The PDK used here is IHP SG13G2 with a modified .lib file: the timing, capacitance and power values were changed, while the .lef, .gds and wire RC files are unchanged. All results below are for the modified .lib, and differ from what the original PDK gives.

**config.mk**
```make
export PLATFORM = ihp-sg13g2
export DESIGN_NAME = if_fetch_ctrl
export DESIGN_NICKNAME = d
export VERILOG_FILES = /design/src/rtl/mips_defs.sv /design/src/rtl/fetch_redirect_mux.sv /design/src/rtl/if_fetch_ctrl.sv
export SDC_FILE = /design/constraint.sdc
export NUM_CORES = 1
export LEC_CHECK = 0
export BUFFER_PORTS_ARGS = -buffer_cell sg13g2_buf_2
export CAP_MARGIN = 25
export CORE_MARGIN = 20
export CORE_UTILIZATION = 53
export CTS_CLUSTER_DIAMETER = 120
export DETAILED_ROUTE_END_ITERATION = 6
export LIB_FILES = /design/modified/sg13g2_stdcell_typ_1p20V_25C.lib
export PLACE_DENSITY = 0.82
export SKIP_CTS_REPAIR_TIMING = 1
export SYNTH_ARGS = -nofsm -noshare
export SYNTH_HDL_FRONTEND = slang
export SYNTH_SLANG_ARGS = --single-unit
```
**constraint.sdc**
```tcl
create_clock -name CLK -period 1.66 [get_ports CLK]
set_input_delay 0.166 -clock CLK [delete_from_list [all_inputs] [get_ports CLK]]
set_output_delay 0.166 -clock CLK [all_outputs]
set_load 0.02 [all_outputs]
```
**src/rtl/mips_defs.sv**
```systemverilog
// Shared fetch-path constants, FSM encoding and the fetch-address legality check.
package mips_defs;

  localparam logic [31:0] RESET_PC = 32'h0000_3000;
  localparam logic [31:0] EXC_VEC  = 32'h0000_4180;
  localparam logic [31:0] PC_LO    = 32'h0000_3000;
  localparam logic [31:0] PC_HI    = 32'h0000_6ffc;

  typedef enum logic [1:0] {
    S_REQ  = 2'd0,
    S_WAIT = 2'd1,
    S_FULL = 2'd2
  } fetch_state_e;

  // Misaligned or outside the instruction window raises AdEL instead of a fetch.
  function automatic logic pc_illegal(input logic [31:0] pc);
    return (|pc[1:0]) | (pc < PC_LO) | (pc > PC_HI);
  endfunction

endpackage

```
**src/rtl/fetch_redirect_mux.sv**
```systemverilog
// Fixed-priority selection of the fetch redirect target: eret > exception > branch.
module fetch_redirect_mux
  import mips_defs::*;
(
  input  logic        eret,
  input  logic [31:0] epc,
  input  logic        exc_req,
  input  logic        br_taken,
  input  logic [31:0] br_target,
  output logic        redir,
  output logic [31:0] tgt
);

  // Priority select of the redirect target
  always_comb begin
    redir = eret | exc_req | br_taken;
    if (eret) begin
      tgt = epc;
    end else if (exc_req) begin
      tgt = EXC_VEC;
    end else begin
      tgt = br_target;
    end
  end

endmodule

```
**src/rtl/if_fetch_ctrl.sv**
```systemverilog
// IF-stage fetch sequencer: owns the fetch PC, issues one request at a time and holds
// the returned instruction for ID, dropping responses made stale by a redirect.
module if_fetch_ctrl
  import mips_defs::*;
(
  input  logic        CLK,
  input  logic        Reset,
  input  logic        eret,
  input  logic [31:0] epc,
  input  logic        exc_req,
  input  logic        br_taken,
  input  logic [31:0] br_target,
  output logic        im_req,
  output logic [31:0] im_addr,
  input  logic        im_gnt,
  input  logic        im_rvalid,
  input  logic [31:0] im_rdata,
  output logic        if_valid,
  input  logic        if_ready,
  output logic [31:0] if_pc,
  output logic [31:0] if_instr,
  output logic        if_adel
);

  fetch_state_e state_q;
  logic [31:0]  pc_q;
  logic         drop_q;
  logic         redir_s;
  logic [31:0]  tgt_s;
  logic         bad_s;

  fetch_redirect_mux u_redirect_mux (
    .eret      (eret),
    .epc       (epc),
    .exc_req   (exc_req),
    .br_taken  (br_taken),
    .br_target (br_target),
    .redir     (redir_s),
    .tgt       (tgt_s)
  );

  assign bad_s   = pc_illegal(pc_q);
  assign im_req  = (state_q == S_REQ) && !bad_s;
  assign im_addr = pc_q;

  // Fetch FSM with PC, stale-response flag and the ID holding register
  always_ff @(posedge CLK) begin
    if (Reset) begin
      state_q  <= S_REQ;
      pc_q     <= RESET_PC;
      drop_q   <= 1'b0;
      if_valid <= 1'b0;
      if_pc    <= RESET_PC;
      if_instr <= 32'h0000_0000;
      if_adel  <= 1'b0;
    end else begin
      case (state_q)
        S_REQ: begin
          if (!bad_s) begin
            if (im_gnt) begin
              // A redirect arriving with the grant makes this request stale at once.
              state_q <= S_WAIT;
              drop_q  <= redir_s;
              if (redir_s) begin
                pc_q <= tgt_s;
              end else begin
                pc_q <= pc_q;
              end
            end else if (redir_s) begin
              pc_q <= tgt_s;
            end else begin
              pc_q <= pc_q;
            end
          end else if (redir_s) begin
            pc_q <= tgt_s;
          end else begin
            state_q  <= S_FULL;
            if_valid <= 1'b1;
            if_adel  <= 1'b1;
            if_instr <= 32'h0000_0000;
            if_pc    <= pc_q;
          end
        end
        S_WAIT: begin
          if (redir_s) begin
            pc_q <= tgt_s;
            if (im_rvalid) begin
              drop_q  <= 1'b0;
              state_q <= S_REQ;
            end else begin
              drop_q <= 1'b1;
            end
          end else if (im_rvalid) begin
            if (drop_q) begin
              drop_q  <= 1'b0;
              state_q <= S_REQ;
            end else begin
              state_q  <= S_FULL;
              if_valid <= 1'b1;
              if_instr <= im_rdata;
              if_pc    <= pc_q;
              if_adel  <= 1'b0;
              pc_q     <= pc_q + 32'd4;
            end
          end else begin
            state_q <= S_WAIT;
          end
        end
        S_FULL: begin
          if (redir_s) begin
            if_valid <= 1'b0;
            pc_q     <= tgt_s;
            state_q  <= S_REQ;
          end else if (if_ready) begin
            if_valid <= 1'b0;
            state_q  <= S_REQ;
          end else begin
            state_q <= S_FULL;
          end
        end
        default: begin
          state_q  <= S_REQ;
          drop_q   <= 1'b0;
          if_valid <= 1'b0;
        end
      endcase
    end
  end

endmodule

```
**ihp-sg13g2_excerpts/config.mk**
```make
# Excerpt of ihp-sg13g2/config.mk
# A value set with ?= is a default, which the design's own settings replace.
export DONT_USE_CELLS += \
sg13g2_lgcp_1 \
sg13g2_sighold \
sg13g2_slgcp_1 \
sg13g2_dfrbp_2
export IO_PLACER_V ?= Metal2
export IO_PLACER_H ?= Metal3
export CORE_MARGIN ?= 17.5
export PLACE_DENSITY ?= 0.65
export MIN_ROUTING_LAYER    ?= Metal2
export MAX_ROUTING_LAYER    ?= Metal5
```
**ihp-sg13g2_excerpts/tech.lef**
```lef
# Excerpt of ihp-sg13g2/lef/sg13g2_tech.lef
LAYER Metal1
  TYPE ROUTING ;
  DIRECTION HORIZONTAL ;
  PITCH 0.42 ;
  WIDTH 0.16 ;
END Metal1
LAYER Metal2
  TYPE ROUTING ;
  DIRECTION VERTICAL ;
  PITCH 0.48 ;
  WIDTH 0.20 ;
END Metal2
LAYER Metal3
  TYPE ROUTING ;
  DIRECTION HORIZONTAL ;
  PITCH 0.42 ;
  WIDTH 0.20 ;
END Metal3
LAYER Metal4
  TYPE ROUTING ;
  DIRECTION VERTICAL ;
  PITCH 0.48 ;
  WIDTH 0.20 ;
END Metal4
LAYER Metal5
  TYPE ROUTING ;
  DIRECTION HORIZONTAL ;
  PITCH 0.42 ;
  WIDTH 0.20 ;
END Metal5
# Excerpt of ihp-sg13g2/lef/sg13g2_stdcell.lef
SITE CoreSite
  CLASS CORE ;
  SIZE 0.48 BY 3.78 ;
END CoreSite
```
**ihp-sg13g2_excerpts/setRC.tcl**
```tcl
# Excerpt of ihp-sg13g2/setRC.tcl
# Resistance in kohm and capacitance in pF, per um of wire. Final timing uses extracted values instead.
set_layer_rc -layer Metal2 -resistance 2.53519E-03 -capacitance 1.69121E-04
set_layer_rc -layer Metal3 -resistance 1.54329E-03 -capacitance 1.82832E-04
set_layer_rc -layer Metal4 -resistance 6.31424E-04 -capacitance 1.66454E-04
set_layer_rc -layer Metal5 -resistance 6.84051E-04 -capacitance 8.57431E-05
set_wire_rc -signal -resistance 2.07259E-03 -capacitance 1.73072E-04
set_wire_rc -clock -resistance 2.48603E-03 -capacitance 1.44812E-04
```
**ihp-sg13g2_excerpts/modified/cells.lib**
```liberty
/* Modified .lib (not the original IHP SG13G2 values) */
/* An excerpt, not the whole library; the values are the modified ones that the flow read. It holds,
   for a selection of cell families, the type with the most total area after synthesis of run 1.
   Some cells of the worst setup path after layout of run 1 are included. Delay tables are given for
   some arcs of that path, cut to the rows and columns near its slews and loads. Further tables are
   examples, with their first few index points only. Everything else is left out. */
/* /design/modified/sg13g2_stdcell_typ_1p20V_25C.lib (modified) */
library (sg13g2_stdcell_typ_1p20V_25C) {
  delay_model : table_lookup;
  capacitive_load_unit (1,pf);
  leakage_power_unit : "1pW";
  time_unit : "1ns";
  voltage_unit : "1V";
  nom_voltage : 1.2;
  power_lut_template (POWER_7x7ds1) {
    variable_1 : input_transition_time;
    variable_2 : total_output_net_capacitance;
  }
  lu_table_template (TIMING_DELAY_7x7ds1) {
    variable_1 : input_net_transition;
    variable_2 : total_output_net_capacitance;
  }
  power_lut_template (passive_POWER_7x1ds1) {
    variable_1 : input_transition_time;
  }
  cell (sg13g2_a21oi_1) {
    area : 9.072;
    cell_leakage_power : 141.951;
    pin (Y) {
      direction : "output";
      function : "!((A1*A2)+B1)";
      max_capacitance : 0.3;
      timing () {
        related_pin : "A1";
        timing_sense : negative_unate;
        timing_type : combinational;
        cell_rise (TIMING_DELAY_7x7ds1) {
          index_1 ("0.0186, 0.0966, 0.174");
          index_2 ("0.001, 0.0234");
          values ( \
            "0.0684889, 0.260906", \
            "0.106066, 0.308297", \
            "0.126635, 0.34814" \
          );
        }
      }
    }
    pin (A1) {
      direction : "input";
      capacitance : 0.00241114;
    }
    pin (A2) {
      direction : "input";
      capacitance : 0.00243959;
    }
    pin (B1) {
      direction : "input";
      capacitance : 0.00230263;
    }
  }
  cell (sg13g2_and4_1) {
    area : 14.5152;
    cell_leakage_power : 217.23;
    pin (X) {
      direction : "output";
      function : "(A*B*C*D)";
      max_capacitance : 0.3;
      timing () {
        related_pin : "A";
        timing_sense : positive_unate;
        timing_type : combinational;
        cell_rise (TIMING_DELAY_7x7ds1) {
          index_1 ("0.0186, 0.0966, 0.174");
          index_2 ("0.001, 0.0234, 0.039");
          values ( \
            "0.138815, 0.239913, 0.295506", \
            "0.175509, 0.277444, 0.332938", \
            "0.205478, 0.308532, 0.364396" \
          );
        }
      }
    }
    pin (A) {
      direction : "input";
      capacitance : 0.00196691;
    }
    pin (B) {
      direction : "input";
      capacitance : 0.00207151;
    }
    pin (C) {
      direction : "input";
      capacitance : 0.00206769;
    }
    pin (D) {
      direction : "input";
      capacitance : 0.00207429;
    }
  }
  cell (sg13g2_buf_2) {
    area : 9.072;
    cell_leakage_power : 343.12;
    pin (X) {
      direction : "output";
      function : "A";
      max_capacitance : 0.6;
      timing () {
        related_pin : "A";
        timing_sense : positive_unate;
        timing_type : combinational;
        cell_rise (TIMING_DELAY_7x7ds1) {
          index_1 ("0.0186, 0.0966, 0.174");
          index_2 ("0.001, 0.0468, 0.078");
          values ( \
            "0.0594324, 0.133774, 0.180165", \
            "0.0991189, 0.174606, 0.220946", \
            "0.124797, 0.201855, 0.248266" \
          );
        }
      }
    }
    pin (A) {
      direction : "input";
      capacitance : 0.00280261;
    }
  }
  cell (sg13g2_dfrbpq_1) {
    area : 48.9888;
    cell_leakage_power : 755.564;
    pin (Q) {
      direction : "output";
      function : "IQ";
      max_capacitance : 0.3;
      timing () {
        related_pin : "CLK";
        timing_sense : non_unate;
        timing_type : rising_edge;
        cell_fall (TIMING_DELAY_7x7ds1) {
          index_1 ("0.0186, 0.0966");
          index_2 ("0.0234, 0.039, 0.0648");
          values ( \
            "0.2133, 0.248606, 0.306876", \
            "0.25179, 0.287235, 0.345475" \
          );
        }
      }
    }
    pin (CLK) {
      direction : "input";
      capacitance : 0.00254811;
      internal_power () {
        rise_power (passive_POWER_7x1ds1) {
          index_1 ("0.0186, 0.0966");
          values ( \
            "0.00905838, 0.00874161" \
          );
        }
      }
    }
    pin (D) {
      direction : "input";
      capacitance : 0.00130605;
    }
    pin (RESET_B) {
      direction : "input";
      capacitance : 0.00467973;
    }
    ff (IQ,IQN) {
      clear : "RESET_B'";
      clocked_on : "CLK";
      next_state : "D";
    }
  }
  cell (sg13g2_inv_1) {
    area : 5.4432;
    cell_leakage_power : 115.296;
    pin (Y) {
      direction : "output";
      function : "!(A)";
      max_capacitance : 0.3;
      timing () {
        related_pin : "A";
        timing_sense : negative_unate;
        timing_type : combinational;
        cell_rise (TIMING_DELAY_7x7ds1) {
          index_1 ("0.0186, 0.0966");
          index_2 ("0.001, 0.0234, 0.039");
          values ( \
            "0.0308471, 0.127345, 0.192206", \
            "0.0597501, 0.191068, 0.258513" \
          );
        }
      }
    }
    pin (A) {
      direction : "input";
      capacitance : 0.00229396;
    }
  }
  cell (sg13g2_mux2_1) {
    area : 18.144;
    cell_leakage_power : 512.385;
    pin (X) {
      direction : "output";
      function : "(!S*A0)+(S*A1)";
      max_capacitance : 0.3;
      timing () {
        related_pin : "A0";
        timing_sense : positive_unate;
        timing_type : combinational;
        cell_rise (TIMING_DELAY_7x7ds1) {
          index_1 ("0.0186, 0.0966, 0.174");
          index_2 ("0.001, 0.0234");
          values ( \
            "0.122087, 0.231219", \
            "0.176967, 0.286613", \
            "0.214313, 0.325339" \
          );
        }
      }
      internal_power () {
        related_pin : "S";
        rise_power (POWER_7x7ds1) {
          index_1 ("0.0186, 0.0966");
          index_2 ("0.001, 0.0234");
          values ( \
            "0.0124352, 0.0129566", \
            "0.01231, 0.012805" \
          );
        }
      }
    }
    pin (A0) {
      direction : "input";
      capacitance : 0.00233566;
    }
    pin (A1) {
      direction : "input";
      capacitance : 0.00242307;
    }
    pin (S) {
      direction : "input";
      capacitance : 0.00424226;
    }
  }
  cell (sg13g2_nand2_1) {
    area : 7.2576;
    cell_leakage_power : 171.428;
    pin (Y) {
      direction : "output";
      function : "!(A*B)";
      max_capacitance : 0.3;
    }
    pin (A) {
      direction : "input";
      capacitance : 0.00219331;
    }
    pin (B) {
      direction : "input";
      capacitance : 0.00226337;
    }
  }
  cell (sg13g2_nand2_2) {
    area : 10.8864;
    pin (Y) {
      direction : "output";
      function : "!(A*B)";
      max_capacitance : 0.6;
      timing () {
        related_pin : "A";
        timing_sense : negative_unate;
        timing_type : combinational;
        cell_fall (TIMING_DELAY_7x7ds1) {
          index_1 ("0.0966, 0.174, 0.3294");
          index_2 ("0.001, 0.0468, 0.078");
          values ( \
            "0.0481776, 0.168186, 0.234819", \
            "0.0598548, 0.203785, 0.274505", \
            "0.0755721, 0.259793, 0.342466" \
          );
        }
      }
    }
    pin (A) {
      direction : "input";
      capacitance : 0.00424963;
    }
    pin (B) {
      direction : "input";
      capacitance : 0.00434198;
    }
  }
  cell (sg13g2_nor2b_1) {
    area : 9.072;
    cell_leakage_power : 148.494;
    pin (Y) {
      direction : "output";
      function : "!(A+!B_N)";
      max_capacitance : 0.3;
    }
    pin (A) {
      direction : "input";
      capacitance : 0.00298195;
    }
    pin (B_N) {
      direction : "input";
      capacitance : 0.00231125;
    }
  }
  cell (sg13g2_nor3_2) {
    area : 16.3296;
    pin (Y) {
      direction : "output";
      function : "!(A+B+C)";
      max_capacitance : 0.6;
      timing () {
        related_pin : "C";
        timing_sense : negative_unate;
        timing_type : combinational;
        cell_rise (TIMING_DELAY_7x7ds1) {
          index_1 ("0.0186, 0.0966");
          index_2 ("0.001, 0.0468");
          values ( \
            "0.0620392, 0.339725", \
            "0.0931667, 0.379004" \
          );
        }
      }
    }
    pin (A) {
      direction : "input";
      capacitance : 0.00587488;
    }
    pin (B) {
      direction : "input";
      capacitance : 0.00586684;
    }
    pin (C) {
      direction : "input";
      capacitance : 0.00568329;
    }
  }
  cell (sg13g2_o21ai_1) {
    area : 9.072;
    cell_leakage_power : 173.497;
    pin (Y) {
      direction : "output";
      function : "!((A1+A2)*B1)";
      max_capacitance : 0.3;
      timing () {
        related_pin : "A1";
        timing_sense : negative_unate;
        timing_type : combinational;
        cell_rise (TIMING_DELAY_7x7ds1) {
          index_1 ("0.0186, 0.0966, 0.174");
          index_2 ("0.001, 0.0234");
          values ( \
            "0.0721888, 0.241517", \
            "0.102976, 0.276515", \
            "0.122995, 0.306466" \
          );
        }
      }
      internal_power () {
        related_pin : "B1";
        rise_power (POWER_7x7ds1) {
          index_1 ("0.0186, 0.0966");
          index_2 ("0.001, 0.0234");
          values ( \
            "0.00172614, 0.00224959", \
            "0.00156982, 0.00200902" \
          );
        }
      }
    }
    pin (A1) {
      direction : "input";
      capacitance : 0.00343898;
    }
    pin (A2) {
      direction : "input";
      capacitance : 0.00340741;
    }
    pin (B1) {
      direction : "input";
      capacitance : 0.00327382;
    }
  }
  cell (sg13g2_or3_1) {
    area : 12.7008;
    cell_leakage_power : 260.915;
    pin (X) {
      direction : "output";
      function : "(A+B+C)";
      max_capacitance : 0.3;
    }
    pin (A) {
      direction : "input";
      capacitance : 0.00243858;
    }
    pin (B) {
      direction : "input";
      capacitance : 0.00237597;
    }
    pin (C) {
      direction : "input";
      capacitance : 0.0022589;
    }
  }
  cell (sg13g2_or3_2) {
    area : 14.5152;
    pin (X) {
      direction : "output";
      function : "(A+B+C)";
      max_capacitance : 0.6;
      timing () {
        related_pin : "B";
        timing_sense : positive_unate;
        timing_type : combinational;
        cell_fall (TIMING_DELAY_7x7ds1) {
          index_1 ("0.0186, 0.0966, 0.174");
          index_2 ("0.001, 0.0468");
          values ( \
            "0.243378, 0.379794", \
            "0.286425, 0.423333", \
            "0.321851, 0.459699" \
          );
        }
      }
    }
    pin (A) {
      direction : "input";
      capacitance : 0.00243055;
    }
    pin (B) {
      direction : "input";
      capacitance : 0.00237025;
    }
    pin (C) {
      direction : "input";
      capacitance : 0.00225291;
    }
  }
  cell (sg13g2_tiehi) {
    area : 7.2576;
    cell_leakage_power : 87.0991;
    pin (L_HI) {
      direction : "output";
      function : "1";
    }
  }
  cell (sg13g2_xnor2_1) {
    area : 14.5152;
    cell_leakage_power : 231.773;
    pin (Y) {
      direction : "output";
      function : "!(A^B)";
      max_capacitance : 0.3;
      timing () {
        related_pin : "A";
        timing_sense : non_unate;
        timing_type : combinational;
        cell_rise (TIMING_DELAY_7x7ds1) {
          index_1 ("0.0186, 0.0966, 0.174");
          index_2 ("0.001, 0.0234, 0.039");
          values ( \
            "0.0598357, 0.205057, 0.303982", \
            "0.0901316, 0.240441, 0.339767", \
            "0.108952, 0.271004, 0.371187" \
          );
        }
      }
    }
    pin (A) {
      direction : "input";
      capacitance : 0.00500339;
    }
    pin (B) {
      direction : "input";
      capacitance : 0.0045286;
    }
  }
}
```
(results with the modified .lib)
## After elaboration in Yosys (flattened, before gate mapping)

Cells that the tools add are included.
Widths: inputs -> output; s select.

| cells by class | value |
|---|---|
| add/subtract/negate cells | 1 |
| magnitude comparators | 2 |
| equal/unequal tests | 16 |
| multiplexer cells | 47 |
| bitwise gates (word level) | 5 |
| reduce and logical (&&, ||, !) cells | 12 |

Operators with widths:

| cell | count |
|---|---|
| $mux 32 | 16 |
| $pmux 32 s2 | 3 |
| $add 32x3->32 const B | 1 |
| $gt 32x15->1 const B | 1 |
| $lt 32x14->1 const B | 1 |
| $mux 2 | 9 |
| $ne 3x3->1 const B | 6 |
| $mux 1 | 15 |
| $ne 2x2->1 const B | 7 |
| $reduce_and 6->1 | 2 |
| $reduce_and 4->1 | 2 |
| $pmux 1 s3 | 2 |
| $pmux 2 s3 | 1 |
| $or 1x1->1 | 4 |
| $reduce_bool 2->1 | 2 |
| $reduce_or 2->1 | 2 |
| $reduce_and 3->1 | 1 |
| $eq 2x1->1 const B | 1 |
| $eq 2x2->1 const B | 1 |
| $logic_not 2->1 | 1 |
| $ne 2x1->1 const B | 1 |
| $pmux 1 s2 | 1 |
| $logic_and 1x1->1 | 1 |
| $logic_not 1->1 | 1 |
| $not 1->1 | 1 |

| word-level totals | value |
|---|---|
| bits in registers | 101 |
| output and inout bits | 99 |
| word-level logic and storage cells | 90 |

## Depth between registers and ports, before layout

Gate-level depths: netlist of run 1.

| logic depth | value |
|---|---|
| depth after elaboration | 5 |
| mapped depth | 9 |

## Hierarchy

From an unflattened synthesis of run 1, not the netlist that was laid out.

| unflattened totals | value |
|---|---|
| cells, all modules | 692 |
| area total of the unflattened synthesis | 11308.4 µm² |

By module, submodules not included:

| module | instances | cells each | area each (µm²) | sequential area each (µm²) |
|---|---|---|---|---|
| if_fetch_ctrl | 1 | 617 | 10526.5 | 4947.9 |
| fetch_redirect_mux | 1 | 75 | 781.9 | 0.0 |

## Least setup slack after synthesis of run 1

Ideal clock, no wire load.

| timing | value |
|---|---|
| path kind | reg-to-reg |
| start point | reg pc_q[24] (netlist: im_addr[24]) |
| end point | reg if_pc[10] |
| library setup time | 0.126 ns |
| data arrival time | 1.452 ns |
| required time | 1.534 ns |
| path slack | 0.082 ns |
| stages on the path, launching flop included | 9 |
| clock period less this slack | 1.578 ns |
| cells stage by stage | dfrbpq_1 -> buf_8 -> nor4_2 -> nand3_1 -> nor4_2 -> nor2_2 -> buf_8 -> buf_16 -> mux2_1 |

| on the way | value |
|---|---|
| word-level cells in the longest chain between the ends | 5 |

Ends and longest elaborated chain:

| element | line | source |
|---|---|---|
| start, declared | if_fetch_ctrl.sv:26 | `logic [31:0] pc_q;` |
| start signal, assigned | if_fetch_ctrl.sv:65 | `pc_q <= tgt_s;` |
| start signal, assigned | if_fetch_ctrl.sv:67 | `pc_q <= pc_q;` |
| start signal, assigned | if_fetch_ctrl.sv:70 | `pc_q <= tgt_s;` |
| $lt 32x14->1 | mips_defs.sv:17 | `return (\|pc[1:0]) \| (pc < PC_LO) \| (pc > PC_HI);` |
| $or 1x1->1 | mips_defs.sv:17 |  |
| $or 1x1->1 (*) | mips_defs.sv:17 |  |
| $ne 2x2->1 (no source line) (*) | -- |  |
| $reduce_and 6->1 (no source line) (*) | -- |  |
| end signal, assigned | if_fetch_ctrl.sv:81 | `if_pc <= pc_q;` |
| end signal, assigned | if_fetch_ctrl.sv:101 | `if_pc <= pc_q;` |
| end, declared | if_fetch_ctrl.sv:20 | `output logic [31:0] if_pc,` |

Mark *: on every way between the ends. The rest lies on a longest branch, timed or not.
A chain may end at the register's enable or synchronous reset.

## Worst setup path after layout of run 1

| timing | value |
|---|---|
| start point | reg pc_q[17] (netlist: im_addr[17]) |
| end point | out im_req |

| on the way | value |
|---|---|
| word-level cells in the longest chain between the ends | 5 |

Ends and longest elaborated chain:

| element | line | source |
|---|---|---|
| $lt 32x14->1 | mips_defs.sv:17 |  |
| $or 1x1->1 | mips_defs.sv:17 |  |
| $or 1x1->1 (*) | mips_defs.sv:17 |  |
| $logic_not 1->1 (*) | -- |  |
| $logic_and 1x1->1 (*) | if_fetch_ctrl.sv:43 | `assign im_req = (state_q == S_REQ) && !bad_s;` |
| end, declared | if_fetch_ctrl.sv:13 | `output logic im_req,` |

Marked as above.

## The excerpt's cells in the synthesized netlist of run 1

Instances and area:

| library cell | count | total area (µm²) |
|---|---|---|
| dfrbpq_1 | 101 | 4947.9 |
| o21ai_1 | 67 | 607.8 |
| mux2_1 | 33 | 598.8 |
| nor2b_1 | 51 | 462.7 |
| nand2_1 | 61 | 442.7 |
| a21oi_1 | 45 | 408.2 |
| inv_1 | 54 | 293.9 |
| buf_2 | 23 | 208.7 |
| and4_1 | 7 | 101.6 |
| or3_1 | 3 | 38.1 |
| nor3_2 | 2 | 32.7 |
| or3_2 | 1 | 14.5 |
| xnor2_1 | 1 | 14.5 |
| tiehi | 1 | 7.3 |
| types not in the excerpt (22) | 232 | 2540.8 |
| total | 682 | 10720.2 |

## Cell delays on the worst setup path of the routed design of run 1

Extracted parasitics: loads include the wires, and delays are computed at the effective capacitance, not at the whole load.

| start of the path | value |
|---|---|
| path kind | reg-to-output |
| launch clock arrival | 0.3211 ns |

Arc by arc:

| library cell | timing arc | edges | wire delay to the input (ns) | input transition (ns) | load capacitance (pF) | cell delay (ns) |
|---|---|---|---|---|---|---|
| dfrbpq_1 | CLK to Q | rise to fall | 0.0000 | 0.0329 | 0.0422 | 0.2626 |
| nor4_2 | C to Y | fall to rise | 0.0005 | 0.1366 | 0.0093 | 0.2334 |
| nand2_2 | A to Y | rise to fall | 0.0002 | 0.1945 | 0.0186 | 0.1191 |
| buf_1 | A to X | fall to fall | 0.0004 | 0.0917 | 0.0073 | 0.1052 |
| or3_2 | B to X | fall to fall | 0.0000 | 0.0355 | 0.0135 | 0.2898 |
| nor3_2 | C to Y | fall to rise | 0.0002 | 0.0831 | 0.0047 | 0.1106 |
| buf_2 | A to X | rise to rise | 0.0000 | 0.1002 | 0.0236 | 0.1374 |

| at the end point | value |
|---|---|
| data arrival time | 1.5811 ns |
| required time | 1.4940 ns |
| path slack | -0.0871 ns |

(results with the modified .lib)
==> out/results.txt, run 1 <==
Register area share after synthesis - 46.2%
Worst-margin pin slew - 0.480 ns
Ant diodes - 0
Pre-antenna DRT Iters - 5
Critical path capture point type - primary output
Compound-cell area share of the yosys netlist - 14.8%
Routed Antenna Nets - 0
Synth top area cells - dfrbpq_1 46%, o21ai_1 5.7%, mux2_1 5.6%, nor2b_1 4.3%, nand2_1 4.1%
Mapped Cells - 682
Row Count - 36
I/O pin count - 203
Mapped Area - 10,700 sq um
CP Launch Type - flip-flop
Finished Core Util - 78.5%
YS warnings - 1
Area grow syn2layout - 41.1%
Net Sw Frac - 17.4%
Flop pwr share - 44.0%
Grt ovf - 0
Cts bufs inserted - 17
Number of distinct library cells after synthesis - 36
Max Buffers Root-to-Sink - 2
Post-DP HPWL - 22.6 mm
Largest family of logic cells by synthesized area - simple AND/OR/NAND/NOR gates
Clock Skew - 0.00682 ns
Die H - 182 um
TritonCTS clock tree - done
R2R setup slack - -0.06 ns
H-Tree Level Count - 4
Dpl cell area - 13,700 sq um
Drt total wl - 30.3 mm
Worst Hold End - if_instr[13]$_SDFFE_PP0P_
Fin nets - 1,197
WL/cell - 27.5 um
R2r endpoint - if_pc[3]$_SDFFE_PP0P_
Hold Crit Depth - 3
Clock share of power - 45.1%
Total Power - 6.37 mW
Vias in the first global route - 6,036
Reg2reg start - im_addr[17]$_SDFFE_PP0P_
Final Hold Fails - 0
Global-route wire length before repair - 42.1 mm
Synth top area share - 46.2%
Simple-gate share of the synthesized area - 22.6%
First-iteration detailed-routing DRC count - 480
Internal power - 5.26 mW
Largest net degree at the start of global routing - 17
Power per standard cell area - 421 nW/um^2
Routability congestion estimate - 0.591
Logic pwr share - 11.0%
Initial antenna violation count - 0
Die Wd - 182 um
Layout cell share with drive strength beyond 1 - 26.3%
P_leak - 614 nW
Max-cap violation count - 0
N_taps - 0
Hold_ws - 0.00645 ns
Fin cells - 1,102
Commonest non-fill, non-tap cell in the layout - buf_2
Crit Path Class - flip-flop to primary output
Max-fanout violation count - 1
Final min period - 1.75 ns
Final setup fails - 29
Full die area - 33,200 sq um
Net Sw Power - 1.11 mW
Slew headroom - 80.9%
Reg clk slew, reported paths - 0.03 ns
Failing checks - max-fanout violations, negative setup slack
Vias per cell - 5.70
Drc violations - 0
Clock Sinks - 101
Tcrit/Tclk final - 105%
Final WS setup - -0.0871 ns
Finished Cell Area - 15,100 sq um
Worst hold path startpoint - im_rdata[13]
Xor-xnor portion of the synthesized cell area - 0.135%
Crit Path Max Fanout - 7
Overall Global Routing Usage - 11.1%
Cell Count Post-Placement - 1,046
IO Port Bufs - 202
Multiplexer share of the synthesized area - 6.70%
Critical path data arrival time - 1.58 ns
Clock Tree Root - buf_8
Max Slew Vio Count - 0
Worst skew pair latency - 0.33 ns
Commonest non-fill, non-tap cells in the layout - 223 x buf_2, 109 x buf_1, 101 x tiehi, 98 x dfrbpq_1, 67 x o21ai_1
Mean Syn Cell Area - 15.7 sq um
Tightest Hold Check Type - input pin to flip-flop
Max Fclk - 0.572 GHz
Via count - 6,279
Initial Utilization - 55.6%
Yosys top cell by area - dfrbpq_1
Core area - 19,300 sq um
Required time worst endpoint - 1.49 ns
Outcome - complete, but fails checks
RSZ-0062 raised after global routing - true
Worst VDD drop - 5.19 mV
Flop and latch count out of synthesis - 101
Worst r2r path cells - 9
Post-synth top flop - dfrbpq_1
power by group through the flow:
stage / registers (mW) / clock network (mW) / logic, mW
3_3_place_gp: 2.82 / 0 / 0.589
6_report: 2.80 / 2.87 / 0.700
5_1_grt: 2.81 / 2.98 / 0.745
3_5_place_dp: 2.82 / 0 / 0.595
4_1_cts: 2.80 / 2.89 / 0.601
2_1_floorplan: 2.85 / 0 / 0.282
worst max path at each step:
stage | start | to | slack (ns) | depth (start not counted)
2_1_floorplan | im_addr[24]$_SDFFE_PP0P_ | if_pc[10]$_SDFFE_PP0P_ | 0.08 | 8
3_3_place_gp | im_addr[20]$_SDFFE_PP0P_ | if_pc[3]$_SDFFE_PP0P_ | 0.01 | 7
3_5_place_dp | im_addr[20]$_SDFFE_PP0P_ | if_pc[3]$_SDFFE_PP0P_ | -0.06 | 7
4_1_cts | im_addr[20]$_SDFFE_PP0P_ | im_req | -0.27 | 6
5_1_grt | im_addr[16]$_SDFFE_PP0P_ | im_req | -0.21 | 6
6_report | im_addr[17]$_SDFFE_PP0P_ | im_req | -0.09 | 6
synthesized netlist by cell type (6+ instances only):
cell type / number
a221oi_1: 10
a21o_1: 8
buf_1: 24
nor4_1: 11
nor3_1: 29
nand3_1: 18
and2_1: 7
nand2b_1: 9
nor2_1: 34
buf_2: 23
mux2_1: 33
inv_1: 54
o21ai_1: 67
dfrbpq_1: 101
and4_1: 7
mux2_2: 6
a22oi_1: 30
a21oi_1: 45
nor2b_1: 51
nand4_1: 12
nand2_1: 61
critical path, cell delays in order (launching register included):
cell and delay [ns]:
dfrbpq_1 0.26, nor4_2 0.23, nand2_2 0.12, buf_1 0.11
or3_2 0.29, nor3_2 0.11, buf_2 0.14
state kept, by name (all words and copies together) (netlist names):
register  flops
drop_q        1
if_adel       1
if_instr     32
if_pc        32
if_valid      1
im_addr      32
state_q       2
area by class of cell:
cell class | instances | area, sq um
inverter | 54 | 296
fill | 771 | 4140
multi-input combinational | 463 | 4800
sequential | 101 | 4950
tie | 101 | 733
clock buffer | 28 | 849
timing repair buffer | 355 | 3500
metal layers:
| layer | up-vias | wire length [um] | part of all wire [%] | track usage, % |
|---|---|---|---|---|
| Metal1 | 3169 | - | - | - |
| Metal2 | 2885 | 15200 | 50 | 26.4 |
| Metal3 | 221 | 13700 | 45 | 18.6 |
| Metal4 | 4 | 1390 | 4.6 | 0.229 |
| Metal5 | - | 38 | 0.13 | 0 |
cell families after synthesis:
kind of cell,after synthesis
XOR/XNOR,1
AO/OA/AOI/OAI,160
other,1
AND/OR/NAND/NOR,263
multiplexers,39
flip-flops,101
buffers and inverters,117
metrics by stage:
| stage | setup TNS, ns | setup slack (ns) |
|---|---|---|
| 6_report | -0.741 | -0.0871 |
| 5_1_grt | -6.96 | -0.209 |
| 4_1_cts | -1.88 | -0.269 |
| 3_5_place_dp | -0.552 | -0.0627 |
| 3_3_place_gp | 0 | 0.0131 |
| 2_1_floorplan | 0 | 0.0818 |
No activity file was read; power rests on OpenSTA's default activity.
==> inputs of run 2 (changes only) <==
--- a/config.mk
+++ b/config.mk
@@ -8,11 +8,11 @@
 export BUFFER_PORTS_ARGS = -buffer_cell sg13g2_buf_2
 export CAP_MARGIN = 25
 export CORE_MARGIN = 20
-export CORE_UTILIZATION = 53
+export CORE_UTILIZATION = 50
 export CTS_CLUSTER_DIAMETER = 120
 export DETAILED_ROUTE_END_ITERATION = 6
 export LIB_FILES = /design/modified/sg13g2_stdcell_typ_1p20V_25C.lib
-export PLACE_DENSITY = 0.82
+export PLACE_DENSITY = 0.78
 export SKIP_CTS_REPAIR_TIMING = 1
 export SYNTH_ARGS = -nofsm -noshare
 export SYNTH_HDL_FRONTEND = slang
(results with the modified .lib)
==> run 2 against run 1 <==
  * The flow still finishes with violations (max-fanout violations, negative setup slack)
  * Register-to-register slack improved by 0.09 ns
  * Global-route usage fell by 0.67 points
  * First-iteration DRC count fell by 42%
  * Critical endpoint unchanged
==> out/results.txt, run 2 (same netlist as run 1, synthesis figures left out) <==
Outcome - complete, but fails checks
Failing checks - max-fanout violations, negative setup slack
Vias per cell - 5.60 (-1.7%)
Core area - 21,000 sq um (+8.8%)
Largest stage delay on the critical path - 0.32 ns (+0.03 ns)
Worst VDD drop - 14.3 mV (+180%)
Initial antenna violation count - 0 (unchanged)
Required time worst endpoint - 1.49 ns (about the same)
TritonCTS clock tree - done
Total Power - 6.30 mW (-1.2%)
Critical path capture point type - primary output
Critical path depth - 6 (unchanged)
Row Count - 38 (+5.6%)
Delay-heaviest family, CP - simple AND/OR/NAND/NOR gates
First-iteration detailed-routing DRC count - 277 (-42%)
Cell Count Post-Placement - 1,043 (-0.29%)
P_leak - 765 nW (+25%)
Layout fillers - 977 (+27%)
Final min period - 1.77 ns (+0.0195 ns)
Commonest non-fill, non-tap cell in the layout - buf_2
Layout cell share with drive strength beyond 1 - 25.9% (-0.45 points)
Drt total wl - 29.2 mm (-3.9%)
Hold_ws - 0.00636 ns (-0.0000908 ns)
RSZ-0062 raised after global routing - true
Routed Antenna Nets - 0 (unchanged)
Crit Path Max Fanout - 3 (-4)
DR WL Metal4 - 1.22 mm (-12%)
Critical path data arrival time - 1.60 ns (+0.02 ns)
Routability congestion estimate - 0.591 (about the same)
Worst skew pair latency - 0.33 ns (about the same)
Grt ovf - 0 (unchanged)
Final setup fails - 1 (-97%)
Bufs and invs on worst path - 2 (unchanged)
Slew headroom - 78.1% (-2.8 points)
N_taps - 0 (unchanged)
Clock Skew - 0.00603 ns (-0.000783 ns)
CP Launch Type - flip-flop
Tightest Hold Check Type - input pin to flip-flop
Reg clk slew, reported paths - 0.03 ns (about the same)
Vias in the first global route - 6,088 (+0.86%)
Die Wd - 186 um (+2.3%)
Overall Global Routing Usage - 10.4% (-0.67 points)
Commonest non-fill, non-tap cells in the layout - 228 x buf_2, 102 x buf_1, 101 x tiehi, 98 x dfrbpq_1, 67 x o21ai_1
Max-cap violation count - 0 (unchanged)
Worst r2r path cells - 6 (-3)
Full die area - 34,800 sq um (+4.7%)
Register area - 4950 sq um (unchanged)
Clock Tree Root - buf_8
Global-route wire length before repair - 40.8 mm (-3.1%)
I/O pin count - 203 (unchanged)
H-Tree Level Count - 4 (unchanged)
Clock Sinks - 101 (unchanged)
Slowest-stage cell, CP - or3_2
Initial Utilization - 51.2% (-4.5 points)
Ant diodes - 0 (unchanged)
Largest net degree at the start of global routing - 17 (unchanged)
Hold Crit Depth - 3 (unchanged)
Metal2 Routed Length - 14.2 mm (-6.6%)
IO Port Bufs - 202 (unchanged)
Tcrit/Tclk final - 106% (+1.2 points)
Max Slew Vio Count - 0 (unchanged)
Cell Chain, Critical Path - nor4_2 -> nand3_1 -> buf_1 -> or3_2 -> nor3_2 -> buf_2
Worst-margin pin slew - 0.550 ns (+0.0694 ns)
Final WS setup - -0.107 ns (-0.0195 ns)
Fin nets - 1,189 (-0.67%)
Die H - 186 um (+2.3%)
Drc violations - 0 (unchanged)
Max Buffers Root-to-Sink - 2 (unchanged)
Area grow syn2layout - 38.7%
Crit Path Class - flip-flop to primary output
Power per standard cell area - 424 nW/um^2 (+0.57%)
Via count - 6,129 (-2.4%)
Pre-antenna DRT Iters - 4 (-1)
WL/cell - 26.6 um (-3.2%)
Max-fanout violation count - 1 (unchanged)
Post-DP HPWL - 22.5 mm (-0.42%)
Max Fclk - 0.566 GHz (-1.1%)
Area occupied by multi-input gates - 4790 sq um (-0.11%)
Final Hold Fails - 0 (unchanged)
Cts bufs inserted - 17 (unchanged)
DR WL Metal3 - 13.7 mm (about the same)
Fin cells - 1,094 (-0.73%)
-- run 2: changes by cell type in the layout (fill, tap and decap cells not counted), moves of 2 or more --
| cell | delta |
|---|---|
| nand2b_2 | -2 |
| dlygate4sd3_1 | +2 |
| nand2b_1 | +2 |
| buf_2 | +5 |
| buf_16 | -4 |
| buf_8 | -5 |
| buf_1 | -7 |
-- run 2: tightest hold or removal path, delay by kind of cell --
kind / cells / cell delay (ns)
simple gates: 1 / 0.03
buf+inv: 1 / 0.06
compound gates: 1 / 0.04
-- run 2: power breakdown --
part	internal [mW]	switching (mW)
Combinational	0.332	0.299
Sequential	2.76	0.0394
Clock	2.13	0.743
Total	5.21	1.08
-- run 2: cell type report --
type | count | share of cell area, %
tie cells | 101 | 4.93
inverters | 54 | 1.98
multi-input cells | 463 | 32.2
clock buffers | 28 | 5.71
flip-flops and latches | 101 | 33.3
repair buffers | 347 | 21.8
-- run 2: metal layers --
metal   vias up  share of wire (%)  global-route usage (%)
Metal5        -              0.072                       0
Metal4        2                4.2                  0.0915
Metal3      210                 47                    18.3
Metal2     2760                 49                    23.9
Metal1     3157                  -                       -
-- run 2: through the flow --
| step | utilization [%] | TNS, ns | instance area [sq um] | setup WS [ns] |
|---|---|---|---|---|
| floorplan | - | 0 | 11400 | 0.0818 |
| global placement | 65.1 | 0 | 13700 | 0.00706 |
| detailed placement | 65.1 | -0.307 | 13700 | -0.0330 |
| CTS | 69.2 | -0.665 | 14500 | -0.176 |
| global route | 70.9 | -0.255 | 14900 | -0.195 |
| finish | 70.9 | -0.107 | 14900 | -0.107 |
-- run 2: path summary, 6_finish.rpt --
| kind | start | endpoint | slack, ns |
|---|---|---|---|
| setup / recovery | im_addr[19]$_SDFFE_PP0P_ | im_req | -0.11 |
| hold / removal | im_rdata[7] | if_instr[7]$_SDFFE_PP0P_ | 0.006 |
| setup reg to reg | im_addr[19]$_SDFFE_PP0P_ | drop_q$_SDFFE_PP0P_ | 0.03 |
| hold reg to reg | if_instr[19]$_SDFFE_PP0P_ | if_instr[19]$_SDFFE_PP0P_ | 0.33 |
==> inputs of run 3 (changes only) <==
--- a/config.mk
+++ b/config.mk
@@ -16,4 +16,5 @@
 export SKIP_CTS_REPAIR_TIMING = 1
 export SYNTH_ARGS = -nofsm -noshare
 export SYNTH_HDL_FRONTEND = slang
+export SYNTH_HIERARCHICAL = 1
 export SYNTH_SLANG_ARGS = --single-unit
(results with the modified .lib)
==> run 3 against run 2 <==
  * The flow finishes with violations (max-fanout violations)
  * Sequential cell count unchanged
  * Count of clock-buffer cells in the layout unchanged
  * Power increased by 0.63%
  * First-iteration DRC count up 39%
  * Wire length grew 1.3%
  * Clock power barely moved
  * Non-clock buffer count down 1
==> out/results.txt, run 3 <==
Overall Global Routing Usage - 10.8% (+0.39 points)
Cell with the most instances after synthesis - dfrbpq_1
Final min period - 1.57 ns (-0.194 ns)
Number of distinct library cells after synthesis - 33 (-8.3%)
Mapped Cells - 692 (+1.5%)
R2R setup slack - 0.09 ns (+0.06 ns)
Layout fillers - 1,084 (+11%)
Post-DP HPWL - 24.2 mm (+7.3%)
Grt ovf - 0 (unchanged)
Flop pwr share - 44.0% (-0.4 points)
Max Buffers Root-to-Sink - 2 (unchanged)
IO Port Bufs - 202 (unchanged)
Delay-heaviest family, CP - simple AND/OR/NAND/NOR gates
Ant diodes - 0 (unchanged)
Synth top area cells - dfrbpq_1 44%, mux2_1 11%, nor2b_1 7.9%, and2_1 6.3%, a21o_1 4.3%
Net Sw Power - 1.09 mW (+0.83%)
Yosys top cell by area - dfrbpq_1
Failing checks - max-fanout violations
Pre-antenna DRT Iters - 4 (unchanged)
Fin nets - 1,203 (+1.2%)
Max-fanout violation count - 1 (unchanged)
Full die area - 36,300 sq um (+4.3%)
Die Wd - 190 um (+2.1%)
Initial antenna violation count - 0 (unchanged)
Cell Chain, Critical Path - buf_2 -> and4_1 -> and4_1 -> nand4_1 -> mux2_1 -> nor4_2
Internal power - 5.25 mW (+0.58%)
Fin Setup TNS - 0 ns (+0.107 ns)
Tcrit/Tclk final - 94.7% (-12 points)
Logic pwr share - 10.7% (+0.7 points)
Finished Core Util - 69.7% (-1.2 points)
Synth top area share - 43.8% (-2.4 points)
Clock Skew - 0.00956 ns (+0.00353 ns)
N_taps - 0 (unchanged)
Drc violations - 0 (unchanged)
Initial Utilization - 51.2% (+0.073 points)
Flop and latch count out of synthesis - 101 (unchanged)
Reg2reg start - im_addr[25]$_SDFFE_PP0P_
DR WL Metal4 - 1.08 mm (-12%)
Bufs and invs on worst path - 1 (-1)
Routed Antenna Nets - 0 (unchanged)
Max-cap violation count - 0 (unchanged)
Max Slew Vio Count - 0 (unchanged)
Power per standard cell area - 412 nW/um^2 (-2.8%)
Metal2 Routed Length - 15.1 mm (+6.3%)
Post-synth top flop - dfrbpq_1
Required time worst endpoint - 1.83 ns (+0.34 ns)
CP Launch Type - flip-flop
H-Tree Level Count - 4 (unchanged)
Crit-path most repeated cell - and4_1
DR WL Metal3 - 13.3 mm (-2.7%)
I/O pin count - 203 (unchanged)
Mapped Area - 11,300 sq um (+5.5%)
TritonCTS clock tree - done
Worst-margin pin slew - 0.351 ns (-0.199 ns)
Outcome - complete, but fails checks
Worst skew pair latency - 0.33 ns (about the same)
Hold Crit Depth - 3 (unchanged)
Commonest non-fill, non-tap cells in the layout - 230 x buf_2, 110 x buf_1, 101 x tiehi, 100 x dfrbpq_1, 99 x nor2b_1
Max Fclk - 0.636 GHz (+12%)
Mean Syn Cell Area - 16.3 sq um (+4.0%)
Cts bufs inserted - 17 (unchanged)
Most frequent cells after synthesis - 101 x dfrbpq_1, 99 x nor2b_1, 79 x and2_1, 68 x mux2_1, 38 x a21o_1
Vias in the first global route - 6,224 (+2.2%)
Slowest-stage cell, CP - mux2_1
Largest stage delay on the critical path - 0.28 ns (-0.04 ns)
Drt total wl - 29.5 mm (+1.3%)
Worst r2r path cells - 6 (unchanged)
Clock Sinks - 101 (unchanged)
Worst Hold End - state_q[1]$_SDFFE_PP0P_
Row Count - 39 (+2.6%)
Via count - 6,093 (-0.59%)
R2r endpoint - im_addr[31]$_SDFFE_PP0P_
Final setup fails - 0 (-1)
Register area share after synthesis - 43.8% (-2.4 points)
WL/cell - 26.7 um (about the same)
Area grow syn2layout - 36.0%
Vias per cell - 5.50 (-1.8%)
Worst VDD drop - 7.70 mV (-46%)
Crit Path Max Fanout - 6 (+3)
Crit Path Class - flip-flop to flip-flop
Reg clk slew, reported paths - 0.03 ns (about the same)
Tightest Hold Check Type - input pin to flip-flop
Critical path capture point type - flip-flop
Die H - 190 um (+2.1%)
Layout cell share with drive strength beyond 1 - 25.5% (-0.42 points)
Worst hold path startpoint - if_ready
YS warnings - 4 (+3)
Routability congestion estimate - 0.589 (-0.46%)
First-iteration detailed-routing DRC count - 386 (+39%)
Largest net degree at the start of global routing - 17 (unchanged)
P_leak - 816 nW (+6.6%)
Net Sw Frac - 17.2% (+0.036 points)
Global-route wire length before repair - 44.4 mm (+8.8%)
Critical path data arrival time - 1.75 ns (+0.15 ns)
Core area - 22,100 sq um (+5.3%)
Commonest non-fill, non-tap cell in the layout - buf_2
Final Hold Fails - 0 (unchanged)
Slew headroom - 86.0% (+7.9 points)
Clock Tree Root - buf_8
Clock share of power - 45.3% (-0.3 points)
-- run 3: changes by cell type in the layout (fill, tap and decap cells not counted), sizes merged, moves of 16 or more --
cell	before	now
and2	7	79
nor2b	51	99
inv	54	15
o21ai	67	32
nand2	61	28
a21o	8	38
mux2	39	68
a21oi	45	27
nor3	31	15
-- run 3: how the worst max path moves through the flow --
stage / startpoint / endpoint / cells past startpoint
floorplan: exc_req / im_addr[22]$_SDFFE_PP0P_ / 11
global route: im_addr[12]$_SDFFE_PP1P_ / im_addr[19]$_SDFFE_PP0P_ / 7
finish: im_addr[25]$_SDFFE_PP0P_ / im_addr[31]$_SDFFE_PP0P_ / 6
CTS: im_addr[25]$_SDFFE_PP0P_ / im_req / 4
global placement: exc_req / im_addr[8]$_SDFFE_PP0P_ / 10
detailed placement: exc_req / im_addr[3]$_SDFFE_PP0P_ / 10
-- run 3: final cells by class --
class	count	area, sq um	area share [%]
Tie cell	101	733	4.77
Sequential cell	101	4950	32.2
Timing Repair Buffer	346	3100	20.2
Multi-Input combinational cell	517	5660	36.8
Inverter	15	83.5	0.543
Clock buffer	28	849	5.52
-- run 3: through the flow --
stage / total power, mW / cells / setup WS (ns) / hold slack [ns] / cell area (sq um)
floorplan: 3.18 / 792 / 0.0000391 / 0.344 / 12000
global placement: 3.46 / 1075 / -0.0403 / 0.336 / 14400
detailed placement: 3.47 / 1075 / -0.148 / 0.333 / 14400
CTS: 6.35 / 1103 / -0.0343 / 0.0813 / 15300
global route: 6.53 / 1108 / -0.00931 / 0.0695 / 15400
finish: 6.34 / 1108 / 0.0873 / 0.108 / 15400
-- run 3: kinds of logic after synthesis --
kind of cell              Yosys count  synth area share [%]
AOI/OAI and AO/OA                 123                  11.8
xor gates and xnor gates            1                 0.128
buffers and inverters              73                  6.23
DFF                               101                  43.8
muxes                              68                  10.9
other                               1                0.0642
and+or+nand+nor                   325                  27.1
-- run 3: power groups by stage --
stage          logic, mW  clock network, mW  registers [mW]
2_1_floorplan      0.318                  0            2.86
3_5_place_dp       0.653                  0            2.81
5_1_grt            0.733               3.01            2.79
6_report           0.675               2.87            2.79
3_3_place_gp       0.645                  0            2.81
4_1_cts            0.657               2.91            2.79
-- run 3: metal layers --
layer   part of all wire, %  track usage, %
Metal3                   45            17.4
Metal5                0.085               0
Metal4                  3.7          0.0989
Metal2                   51            26.8
-- run 3: worst min-delay path, stage by stage --
cell     delay (ns)
buf_2          0.07
o21ai_1        0.06
and4_1         0.11
